===== src/rtl/chip8_loader.sv =====
// chip8_loader: streams a program image into CHIP-8 memory at LOAD_BASE, holding the CPU in reset until done.
// Optional hex-font preload at FONT_BASE is enabled by defining CHIP8_LOADER_FONT_EN.
`default_nettype none

module chip8_loader #(
    parameter logic [11:0] LOAD_BASE = 12'h200,
    parameter logic [11:0] FONT_BASE = 12'h050
) (
    input  logic        clk,
    input  logic        reset,
    input  logic        in_valid,
    input  logic [7:0]  in_data,
    input  logic        in_last,
    output logic        in_ready,
    output logic        mem_we,
    output logic [11:0] mem_waddr,
    output logic [7:0]  mem_wdata,
    output logic        cpu_hold,
    output logic        done,
    output logic        error,
    output logic [12:0] byte_count,
    output logic [7:0]  checksum
);

`ifdef CHIP8_LOADER_FONT_EN
    typedef enum logic [2:0] {
        S_FONT  = 3'd0,
        S_RECV  = 3'd1,
        S_DRAIN = 3'd2,
        S_DONE  = 3'd3,
        S_ERROR = 3'd4
    } state_t;
    localparam state_t INIT_STATE = S_FONT;

    // Sprites 0..F, five rows each; byte 0 sits in the top bits.
    localparam logic [639:0] FONT_ROM = {
        40'hF0909090F0, 40'h2060202070, 40'hF010F080F0, 40'hF010F010F0,
        40'h9090F01010, 40'hF080F010F0, 40'hF080F090F0, 40'hF010204040,
        40'hF090F090F0, 40'hF090F010F0, 40'hF090F09090, 40'hE090E090E0,
        40'hF0808080F0, 40'hE0909090E0, 40'hF080F080F0, 40'hF080F08080
    };

    logic [6:0] font_idx;
`else
    typedef enum logic [2:0] {
        S_RECV  = 3'd1,
        S_DRAIN = 3'd2,
        S_DONE  = 3'd3,
        S_ERROR = 3'd4
    } state_t;
    localparam state_t INIT_STATE = S_RECV;
`endif

    state_t      state;
    logic [11:0] addr_ptr;
    logic        accept;

    // in_ready is only ever high in RECV, so accept implies RECV.
    assign accept = in_valid && in_ready;

    always_ff @(posedge clk) begin
        if (reset) begin
            state      <= INIT_STATE;
            addr_ptr   <= LOAD_BASE;
            in_ready   <= 1'b0;
            mem_we     <= 1'b0;
            mem_waddr  <= 12'h000;
            mem_wdata  <= 8'h00;
            cpu_hold   <= 1'b1;
            done       <= 1'b0;
            error      <= 1'b0;
            byte_count <= 13'd0;
            checksum   <= 8'h00;
`ifdef CHIP8_LOADER_FONT_EN
            font_idx   <= 7'd0;
`endif
        end else begin
            mem_we <= 1'b0;
            case (state)
`ifdef CHIP8_LOADER_FONT_EN
                S_FONT: begin
                    mem_we    <= 1'b1;
                    mem_waddr <= FONT_BASE + {5'd0, font_idx};
                    mem_wdata <= FONT_ROM[10'd639 - {font_idx, 3'b000} -: 8];
                    if (font_idx == 7'd79) begin
                        state <= S_RECV;
                    end else begin
                        font_idx <= font_idx + 7'd1;
                    end
                end
`endif
                S_RECV: begin
                    in_ready <= 1'b1;
                    if (accept) begin
                        mem_we     <= 1'b1;
                        mem_waddr  <= addr_ptr;
                        mem_wdata  <= in_data;
                        byte_count <= byte_count + 13'd1;
                        checksum   <= checksum + in_data;
                        if (in_last) begin
                            state    <= S_DRAIN;
                            in_ready <= 1'b0;
                        end else if (addr_ptr == 12'hFFF) begin
                            // Top of memory reached without in_last: never wrap onto 0x000.
                            state    <= S_ERROR;
                            in_ready <= 1'b0;
                        end else begin
                            addr_ptr <= addr_ptr + 12'd1;
                        end
                    end
                end
                S_DRAIN: begin
                    state    <= S_DONE;
                    done     <= 1'b1;
                    cpu_hold <= 1'b0;
                end
                S_DONE: begin
                    done     <= 1'b1;
                    cpu_hold <= 1'b0;
                end
                S_ERROR: begin
                    error    <= 1'b1;
                    cpu_hold <= 1'b1;
                end
                default: begin
                    state <= S_ERROR;
                end
            endcase
        end
    end

endmodule

`default_nettype wire


===== config.mk =====
export PLATFORM = asap7
export DESIGN_NAME = chip8_loader
export DESIGN_NICKNAME = d
export VERILOG_FILES = /design/src/rtl/chip8_loader.sv
export SDC_FILE = /design/constraint.sdc
export NUM_CORES = 1
export LEC_CHECK = 0
export ABC_AREA = 1
export BUFFER_PORTS_ARGS = -buffer_cell BUFx4_ASAP7_75t_R
export CORE_MARGIN = 0.5
export CORE_UTILIZATION = 57
export CORNER = BC
export DETAILED_ROUTE_END_ITERATION = 8
export GPL_TIMING_DRIVEN = 0
export PLACE_DENSITY = 0.87
export SLEW_MARGIN = 20
export SYNTH_ARGS = -nofsm -noshare
export SYNTH_HDL_FRONTEND = slang
export SYNTH_SLANG_ARGS = --single-unit

===== constraint.sdc =====
# times in ps, capacitances in fF
create_clock -name clk -period 220 [get_ports clk]
set_input_delay 0 -clock clk [delete_from_list [all_inputs] [get_ports clk]]
set_output_delay 0 -clock clk [all_outputs]
set_load 3 [all_outputs]

======== Word level (Yosys, flattened, before mapping) ========
Index checks and enable logic that the tools add are counted.
operators by class
  muxes and demuxes ....................... 9
  $add $sub $neg .......................... 3
  eq/ne operators ......................... 7
  bitwise logic cells ..................... 4
  reduce and logical (&&, ||, !) cells .... 8
operator list
  cell                                                                    number
  13-bit by 1-bit adder with 13-bit output (second input constant)        1
  12-bit by 1-bit adder with 12-bit output (second input constant)        1
  12-bit equality test (second input constant)                            1
  3-bit two-way mux                                                       3
  3-bit case mux with 3 select lines                                      1
  8-bit adder                                                             1
  3-bit by 2-bit equality test with 1-bit output (second input constant)  2
  2-bit OR reduction                                                      3
  1-bit two-way mux                                                       4
  1-bit NOT                                                               4
  4-bit AND reduction                                                     1
  3-bit by 1-bit equality test with 1-bit output (second input constant)  1
  3-bit equality test (second input constant)                             1
  3-bit inequality test (second input constant)                           1
  3-bit AND reduction                                                     1
  2-bit inequality test (second input constant)                           1
  1-bit case mux with 2 select lines                                      1
  2-bit AND reduction                                                     1
  2-bit nonzero test                                                      1
  1-bit logical AND                                                       1
storage, ports and cells
  flip-flop bits (word level) ............. 61
  word-level logic and storage cells ...... 42
  output and inout port bits .............. 46
  input bits .............................. 12

======== Longest topological paths before layout ========
Gate-level depths: netlist of run 1.
  depth after elaboration ................. 5
  gate-level depth with buffers ........... 10
  mapped depth without buffers ............ 10

======== Least setup slack after synthesis of run 1 ========
Ideal clock, no wire load.
  kind .................................... flip-flop to flip-flop
  start ................................... register addr_ptr[0]
  end ..................................... register addr_ptr[2]
  buffers on the path ..................... 1
  period minus slack after synthesis ...... 192.4 ps
  stages on the path, launching flop included .. 8
  arrival time ............................ 177.4 ps
  required time ........................... 204.9 ps
  slack ................................... 27.6 ps
  library setup time ...................... 15.1 ps
  cell sequence ........................... DFFHQNx1 NOR2x2 AND4x2 AOI21x1 NAND2x2 BUFx6f AND2x2 OA21x2
on the way
  longest elaborated chain between the ends .. 3
  elaborated cells on any way between the ends .. 4
  classes of those cells .................. add/sub: 1; eq/ne: 1; bitwise: 1; reduce/logical: 1
ends and longest elaborated chain
  item                                                                              line  text
  from (decl)                                                                       55    logic [11:0] addr_ptr;
  from (signal assigned)                                                            108   addr_ptr <= addr_ptr + 12'd1;
  branches (longest 3 deep; another with 12-bit by 1-bit adder with 12-bit output)  n/a
Several ways; the timed one is not identified.
A chain may end at the register's enable or synchronous reset.

======== Worst setup path in the final report of run 1 ========
  start ................................... register addr_ptr[0]
  end ..................................... register addr_ptr[5]
The elaborated chain is that of the path after synthesis.

==> summary by stage, run 1 <==
Status
The flow ran to the end, and the final reports show no timing, DRC or antenna violations.

Layout
The total inserted antenna cells is 0. The net count of the finished layout is roughly 490. The growth of design area from synthesis to finish is 23.4%. The fraction of final layout cells sized beyond drive strength 1 is ~45%. The final core area utilization is between 70 and 80%. The layout has about 430 filler cells.

Timing
The setup-violating endpoint count in the final report is 0. The routed design could run at a clock period as short as a little over 200 ps. The final count of hold timing violations was 0. Dividing the final minimum period by the clock period gives a little over 90%. The final count of pins violating max slew is 0.

The worst pin sits at a relative slew slack of 81.0%. The clock skew is around 3.7 ps. The total negative slack for setup checks is 0 ps. The highest achievable clock rate is around 5000 MHz. Setup repair after global routing left no endpoint under its margin. At the pin with the least slew margin, the transition time is between 60 and 70 ps.

Logic synthesis
The total number of yosys warnings is 1. After synthesis, the largest area contributor takes up 37.4% of total cell area. In this run the cell area of the synthesized design comes to 47.5 sq um. The number of register bits inferred by synthesis is between 60 and 70. The net count after synthesis is 400. The cell count after synthesis is between 300 and 400. The number of different library cells used by synthesis comes to 27. In the post-synthesis netlist, the biggest area contributors are DFFHQNx1_ASAP7_75t_R, OA21x2_ASAP7_75t_R, INVx1_ASAP7_75t_R. The per-instance average area after synthesis is roughly 0.12 sq um. In the synthesized netlist the dominant register cell turns out to be DFFHQNx1_ASAP7_75t_R.

The biggest area contributor in the post-synthesis netlist is DFFHQNx1_ASAP7_75t_R. The sequential cell area fraction in the yosys report is between 30% and 40%. The share of synthesized flip-flops with an asynchronous set or reset is 0%.

Floorplanning
The total I/O pin count is 58. The total number of placement rows is 33. The y dimension of the die is between 10 and 15 um. The starting utilization of the core area is roughly three fifths.

The width of the chip is 10.1 um. In this run the standard cell core region covers approximately 81 sq um. The die covers slightly above 100 sq um.

Power and ir drop
The cell area power density is around 27000 mW/mm^2. The proportion of power drawn by flip-flops and latches is 37.6%. The proportion of total power due to net switching is 34.6%. The static leakage is between 0.03 and 0.04 uW.

Combinational logic is responsible for 43.3% of the overall power. Internal power comes to 1040 uW. The relative contribution of the clock network to total power is a little under a fifth. The total chip power is ~1600 uW.

The worst-case IR drop observed on VDD is just over 7 mV. The net switching power is 551 uW.

CTS
Clock tree synthesis inserted a total of 9 buffers. The number of gates resized after CTS was 0. The insertion delay of the later-clocked pin in the worst-skew pair is approximately 45 ps. The maximum buffer depth of the clock tree is 2.

The tree built by TritonCTS fans out to between 60 and 70 sinks. The H-tree was split into 3 levels. The cell at the root of the clock tree is BUFx2_ASAP7_75t_R. TritonCTS built the clock tree. After clock tree synthesis, the clock-pin slew on the worst setup and hold paths is 25 ps.

Worst setup path
For this design, the slowest cell found on the critical path is DFFHQNx1_ASAP7_75t_R. The setup check on the worst reg-to-reg path leaves a slack of 16 ps. The maximum single-stage delay on the critical path is around 50 ps.

The element type at the critical path start is a flop. STA classifies the critical path endpoint as a flop. Data on the critical path arrives at its endpoint at 240 ps.

Along the worst path, the maximum fanout reaches 10. The required arrival time at the worst endpoint is around 260 ps. The worst setup path is of the reg -> reg kind.

The critical path goes through NOR2x2 -> AND4x2 -> AOI21x1 -> NAND2x2 -> BUFx6f -> AND2x2 -> OA21x2.

Detailed routing
The total number of vias is between 3000 and 4000. Detailed routing placed a total of about 430 um of wire on M3. For this block, wires on M2 add up to around 320 um. Dividing the detail-routed wire length by the instance count gives ~1.5 um. After detailed routing, the M4 layer carries 68 um of wire. The DRC marker count from the first detailed-route iteration is 70. The number of design rule violations left after detail routing is 0. The final antenna-violating net count is 0. The total iterations of the first detailed-routing run is 4. The ratio of routed vias to standard cells is ~6.1. Wires add up to about 850 um.

Global routing
Entering global routing, the biggest net connects 11 pins. The first global-routing pass estimated around 1.4 mm of wire. For this run the aggregate overflow at the end of global routing stands at 0. The via count of the first global-routing pass is ~3300. The aggregate global-route resource usage is between 10 and 15%.

Flow run
The tool flagged a number of max-cap violations equal to 0.

Placed design
The number of port buffers is 57. The detailed-placement wirelength estimate is around 640 um. At the end of routability-driven placement, the weighted congestion stood at between 0.5 and 0.6.

Worst hold path
The worst hold path belongs to the class in -> reg.
==> synth_stat cells (3+ instances only) <==
master,number
AND2x2_ASAP7_75t_R,17
AND3x1_ASAP7_75t_R,14
AO21x1_ASAP7_75t_R,11
AOI21x1_ASAP7_75t_R,18
BUFx2_ASAP7_75t_R,11
DFFHQNx1_ASAP7_75t_R,61
INVx1_ASAP7_75t_R,74
INVx2_ASAP7_75t_R,5
NAND2x1_ASAP7_75t_R,32
NAND3x1_ASAP7_75t_R,9
NOR2x1_ASAP7_75t_R,29
NOR2x2_ASAP7_75t_R,3
NOR3x1_ASAP7_75t_R,4
OA211x2_ASAP7_75t_R,3
OA21x2_ASAP7_75t_R,54
OAI21x1_ASAP7_75t_R,11
XOR2x2_ASAP7_75t_R,16
==> flip-flops by register name, summed over array words and instances, names as in the netlist <==
register    flops
addr_ptr       12
byte_count     13
checksum        8
cpu_hold        1
done            1
error           1
in_ready        1
mem_waddr      12
mem_wdata       8
mem_we          1
state           3
==> layer usage <==
metal	part of all wire [%]	GRT usage [%]	vias to the layer above
M2	38	23.2	1749
M5	3.1	2.74	0
M3	51	23.7	152
M1	-	-	1393
M4	8.0	2.23	43
M7	0	0	-
M6	0	0	0
==> area by class of cell <==
class | count | area (sq um) | area share (%)
repair buffers | 82 | 7.64 | 13.0
multi-input cells | 233 | 25.1 | 42.7
clock inverters | 2 | 0.146 | 0.249
plain buffers | 14 | 1.12 | 1.91
inverters | 79 | 3.53 | 6.02
clock buffers | 14 | 1.43 | 2.44
flip-flops and latches | 61 | 17.8 | 30.3
well taps | 66 | 1.92 | 3.28
==> stage by stage <==
stage	std cells	setup slack [ps]	hold slack (ps)	instance area (sq um)
6_report	551	16.4	2.04	58.6
2_1_floorplan	387	27.6	4.83	47.5
4_1_cts	550	16.4	0.302	58.6
3_3_place_gp	510	17.0	24.5	55.2
3_5_place_dp	510	15.3	24.6	55.2
5_1_grt	551	8.92	0.415	58.6
==> logic make-up after synthesis <==
family	share of synthesized area, %
compound gates	22.2
buf+inv	9.79
fa+ha+maj	0.982
simple gates	23.5
flops	37.4
xor+xnor	6.08
==> power by group through the flow <==
stage	clock network, uW	logic [uW]	registers, uW
floorplan	0	516	614
global placement	0	666	617
detailed placement	0	674	618
CTS	304	693	599
global route	318	719	603
finish	305	690	599
==> cells in the final DEF, fill, tap and decap left out, drive strengths merged <==
cell,Yosys,final
OR3,1,1
OAI21,11,11
AOI21,18,18
NAND2,34,34
OA211,3,3
AND2,17,17
XNOR2,2,2
OA21,54,54
INV,79,81
MAJ,2,2
NAND3,9,9
BUF,14,110
AOI22,1,1
AOI211,1,1
AO21,11,11
FA,1,1
NOR2,32,32
XOR2,16,16
AND4,2,2
NOR3,4,4
DFFHQN,61,61
AND3,14,14
==> critical path: cells and delay by family, from the launching register on <==
kind                   cells  cell delay, ps
AO/OA/AOI/OAI              2              41
buffers and inverters      1              19
flip-flops                 1              49
AND/OR/NAND/NOR            4              84
==> final timing paths <==
path / startpoint / end / depth (start not counted)
worst max-delay path: addr_ptr[0]$_SDFFE_PP0P_ / addr_ptr[5]$_SDFFE_PP0P_ / 7
worst min-delay path: in_data[0] / checksum[0]$_SDFFE_PP0P_ / 5
worst max register to register: addr_ptr[0]$_SDFFE_PP0P_ / addr_ptr[5]$_SDFFE_PP0P_ / 7
worst min register to register: addr_ptr[11]$_SDFFE_PP0P_ / addr_ptr[11]$_SDFFE_PP0P_ / 1
==> repair_timing <==
| action | CTS | global route |
|---|---|---|
| hold buffers | 24 | 1 |
| setup buffers | 0 | 0 |
| hold endpoints to repair | 21 | 1 |
(Power assumes the default switching activity.)
==> run 2, diff against run 1 <==
- CORE_MARGIN: 0.5 -> 1.5
- REMOVE_ABC_BUFFERS: unset -> 1
==> run 2 against run 1 <==
Sequential share of layout area fell by 0.11 points. Core utilization rose by 0.27 points. Cell count fell by 0.18%. Fmax fell by 5.9%. Critical path depth did not move. Combinational power rose by 3.0%. Register-to-register slack got worse by 13 ps. Count of clock-buffer cells in the layout rose by 2. Total power fell by 0.97%. Clock skew rose by 0.13 ps. Global-route usage fell by 3.3 points. Sequential power barely moved. Critical path type unchanged. Largest cell class unchanged.
==> summary by stage, run 2 (synthesis results as in run 1) <==
Status
The run finished with clean final reports.

Timing
The final critical-path share of the clock period was 98.3% (+5.8 points). The setup-violating endpoint count in the final report is 0 (unchanged). The total negative slack for setup checks is 0 ps (unchanged).

The final critical path time including I/O delays and setup was 216 ps (+12.7 ps). The pin slew with the least headroom to its limit is 76.1 ps (+15.4 ps). The worst slew slack as a fraction of its limit is 76.2% (-4.8 points). The highest achievable clock rate is 4620 MHz (-5.9%).

The final count of pins violating max slew is 0 (unchanged). The final count of hold timing violations is 0 (unchanged). The clock skew is 3.86 ps (+0.132 ps). Setup repair after global routing could not meet its margin everywhere.

Layout
The library cells used most frequently in the layout, excluding fill and tap cells, are INVx1_ASAP7_75t_R, DFFHQNx1_ASAP7_75t_R, BUFx4_ASAP7_75t_R, OA21x2_ASAP7_75t_R, BUFx2_ASAP7_75t_R. From synthesis to final layout, the design area changed by 23.9%. The fraction of final layout cells sized beyond drive strength 1 is 45.0% (+0.093 points). Counting flops per register, the top entry is byte_count. The final core area utilization is 72.8% (+0.27 points). The area of combinational cells with multiple inputs is 25.4 sq um (+1.5%). The footprint of the flip-flops and latches is 17.8 sq um (unchanged). The fill cell total of the finished layout is 377 (-13%). The flip-flop count of the largest register, all copies and words added came to 13 (unchanged). The largest registers in the layout are byte_count: 13 flops, addr_ptr: 12 flops, mem_waddr: 12 flops. The total inserted antenna cells was 0 (unchanged). Leaving out fill and tap cells, the most frequent cell in the layout is INVx1_ASAP7_75t_R. The final net count is 492 (-0.20%).

Worst setup path
The largest driver fanout on the critical path is 9 (-1). The slowest stage of the critical path belongs to the cell DFFHQNx1_ASAP7_75t_R. The capture point of the worst reg-to-reg path is addr_ptr[4]$_SDFFE_PP0P_.

The critical path ends at addr_ptr[4]$_SDFFE_PP0P_. The element type at the critical path start is a flop. The kind of critical path is reg -> reg. The length in cells of the worst reg-to-reg path is 7 (unchanged). The launch instance of the worst register-to-register path is addr_ptr[0]$_SDFFE_PP0P_. The kind of cell with the highest combined delay along the critical path is simple AND/OR/NAND/NOR gates. The maximum single-stage delay on the critical path is 49 ps (about the same). The arrival time at the worst endpoint is 254 ps (+14 ps). The critical path launch point is addr_ptr[0]$_SDFFE_PP0P_.

Walking the worst path, the cells encountered are NOR2x2 -> AND4x2 -> AOI21x1 -> NAND2x2 -> BUFx6f -> AND2x2 -> OA21x2. The number of stages on the worst setup path is 7 (unchanged). The required arrival time at the worst endpoint is 258 ps (about the same). STA classifies the critical path endpoint as a flop. The register-to-register setup slack was 4 ps (-13 ps).

The combined buffer and inverter count along the critical path is 1 (unchanged).

CTS
The insertion delay of the later-clocked pin in the worst-skew pair is 46 ps (about the same). The clock tree from TritonCTS is done. The clock transition at the register clock pins on the worst setup and hold paths after CTS is 22 ps (-2 ps). The number of buffers inserted during clock tree synthesis is 9 (unchanged). The count of H-tree levels built during CTS is 3 (unchanged). The cell at the root of the clock tree is BUFx2_ASAP7_75t_R. The number of clock sinks seen by CTS is 61 (unchanged). The maximum buffer depth of the clock tree is 2 (unchanged).

Detailed routing
The routed wire length per instance is 1.59 um (+3.1%). The DRC marker count from the first detailed-route iteration was 45 (-36%). The total detailed-routing wirelength is 874 um (+2.9%). The number of design rule violations left after detail routing is 0 (unchanged). The M3 wire length is 438 um (+1.9%).

The ratio of routed vias to standard cells is 6.12 (+1.1%). The routed length on M4 came to 65 um (-4.4%). The total routed wire length on the M2 layer is 342 um (+5.6%).

The total number of vias is 3366 (+0.87%). The total iterations of the first detailed-routing run is 4 (unchanged). After detailed routing, no signal wire sits above M5.

The final antenna-violating net count was 0 (unchanged).

Power and ir drop
The static leakage was 0.0390 uW (+0.82%). The worst-case vdd ir drop is 6.49 mV (-9.6%). The cell area power density is 26800 mW/mm^2 (-1.3%).

Placed design
The global placer's final weighted congestion is 0.505 (-6.7%). The detailed-placement wirelength estimate is 586 um (-8.0%). The number of port buffers came to 57 (unchanged).

Global routing
The global-route congestion overflow total is 0 (unchanged). The first-pass GRT wire length is 1.47 mm (+4.9%). The aggregate global-route resource usage is 7.45% (-3.3 points). The largest net degree at the start of global routing came to 35 (+24). The via count of the first global-routing pass was 3332 (-0.51%).

Worst hold path
The startpoint of the most critical hold path is in_data[0]. The path class of the tightest hold or removal check is in -> reg.

Floorplanning
The total I/O pin count was 58 (unchanged). The total core area is 80.8 sq um (unchanged). The total number of placement rows is 33 (unchanged). The starting utilization of the core area is 58.8% (unchanged).

The width of the chip is 12.1 um (+20%). The die outline area is 147 sq um (+43%). The y dimension of the die is 12.1 um (+20%).

Flow run
The number of max-cap violations is 0 (unchanged).
run 2: cell types whose count changed in the layout (fill, tap and decap cells not counted), sizes merged:
| cell | before | now |
|---|---|---|
| NOR2 | 32 | 34 |
| BUF | 110 | 109 |
| INV | 81 | 79 |
run 2: worst min-delay path, cell delays in order:
cell	delay, ps
BUFx2_ASAP7_75t_R	10
BUFx4_ASAP7_75t_R	17
NAND2x1_ASAP7_75t_R	7
OA21x2_ASAP7_75t_R	16
OA21x2_ASAP7_75t_R	11
run 2: what timing repair did:
item                                    4_1_cts  5_1_grt
endpoints found under the setup margin       43        4
setup buffers                                 2        4
hold endpoints to repair                     23        1
pin swaps                                     1        1
cloned                                        2        0
hold buffers                                 26        1
gates resized for setup                       3        2
run 2: cell type report:
cell class	count	share of cell area [%]
timing repair buffer	93	15.0
tap	66	3.27
sequential	61	30.2
multi-input combinational	235	43.2
clock buffer	16	2.28
inverter	79	6.07
run 2: worst min-delay path by stage:
stage	end	slack, ps	depth (start not counted)
final	checksum[0]$_SDFFE_PP0P_	3	5
after global routing	checksum[0]$_SDFFE_PP0P_	2	5
after CTS	mem_wdata[1]$_SDFFE_PP0P_	0.8	4
after detailed placement	mem_wdata[3]$_SDFFE_PP0P_	24	2
after global placement	mem_wdata[3]$_SDFFE_PP0P_	24	2
after floorplan	addr_ptr[10]$_SDFFE_PP0P_	-5	1
run 2: per-layer routing:
metal  GRT usage, %  vias to the layer above
M5             2.29                        0
M3             15.8                      158
M7                0                        -
M6                0                        0
M1                -                     1392
M4             2.41                       39
M2             15.6                     1777
run 2: power breakdown:
group	internal (uW)	switching, uW	total, uW
Sequential	555	47.4	602
Combinational	345	366	711
Clock	115	150	264
run 2: metrics by stage:
stage / cell area (sq um) / power (uW) / instances / hold WS [ps] / setup slack (ps)
6_report: 58.9 / 1580 / 550 / 3.41 / 3.69
2_1_floorplan: 46.4 / 1110 / 373 / -5.27 / -67.8
4_1_cts: 58.2 / 1560 / 545 / 0.800 / 0.176
3_5_place_dp: 54.6 / 1270 / 499 / 24.2 / -111
3_3_place_gp: 54.1 / 1270 / 496 / 24.2 / -112
5_1_grt: 58.9 / 1630 / 550 / 1.80 / -4.06
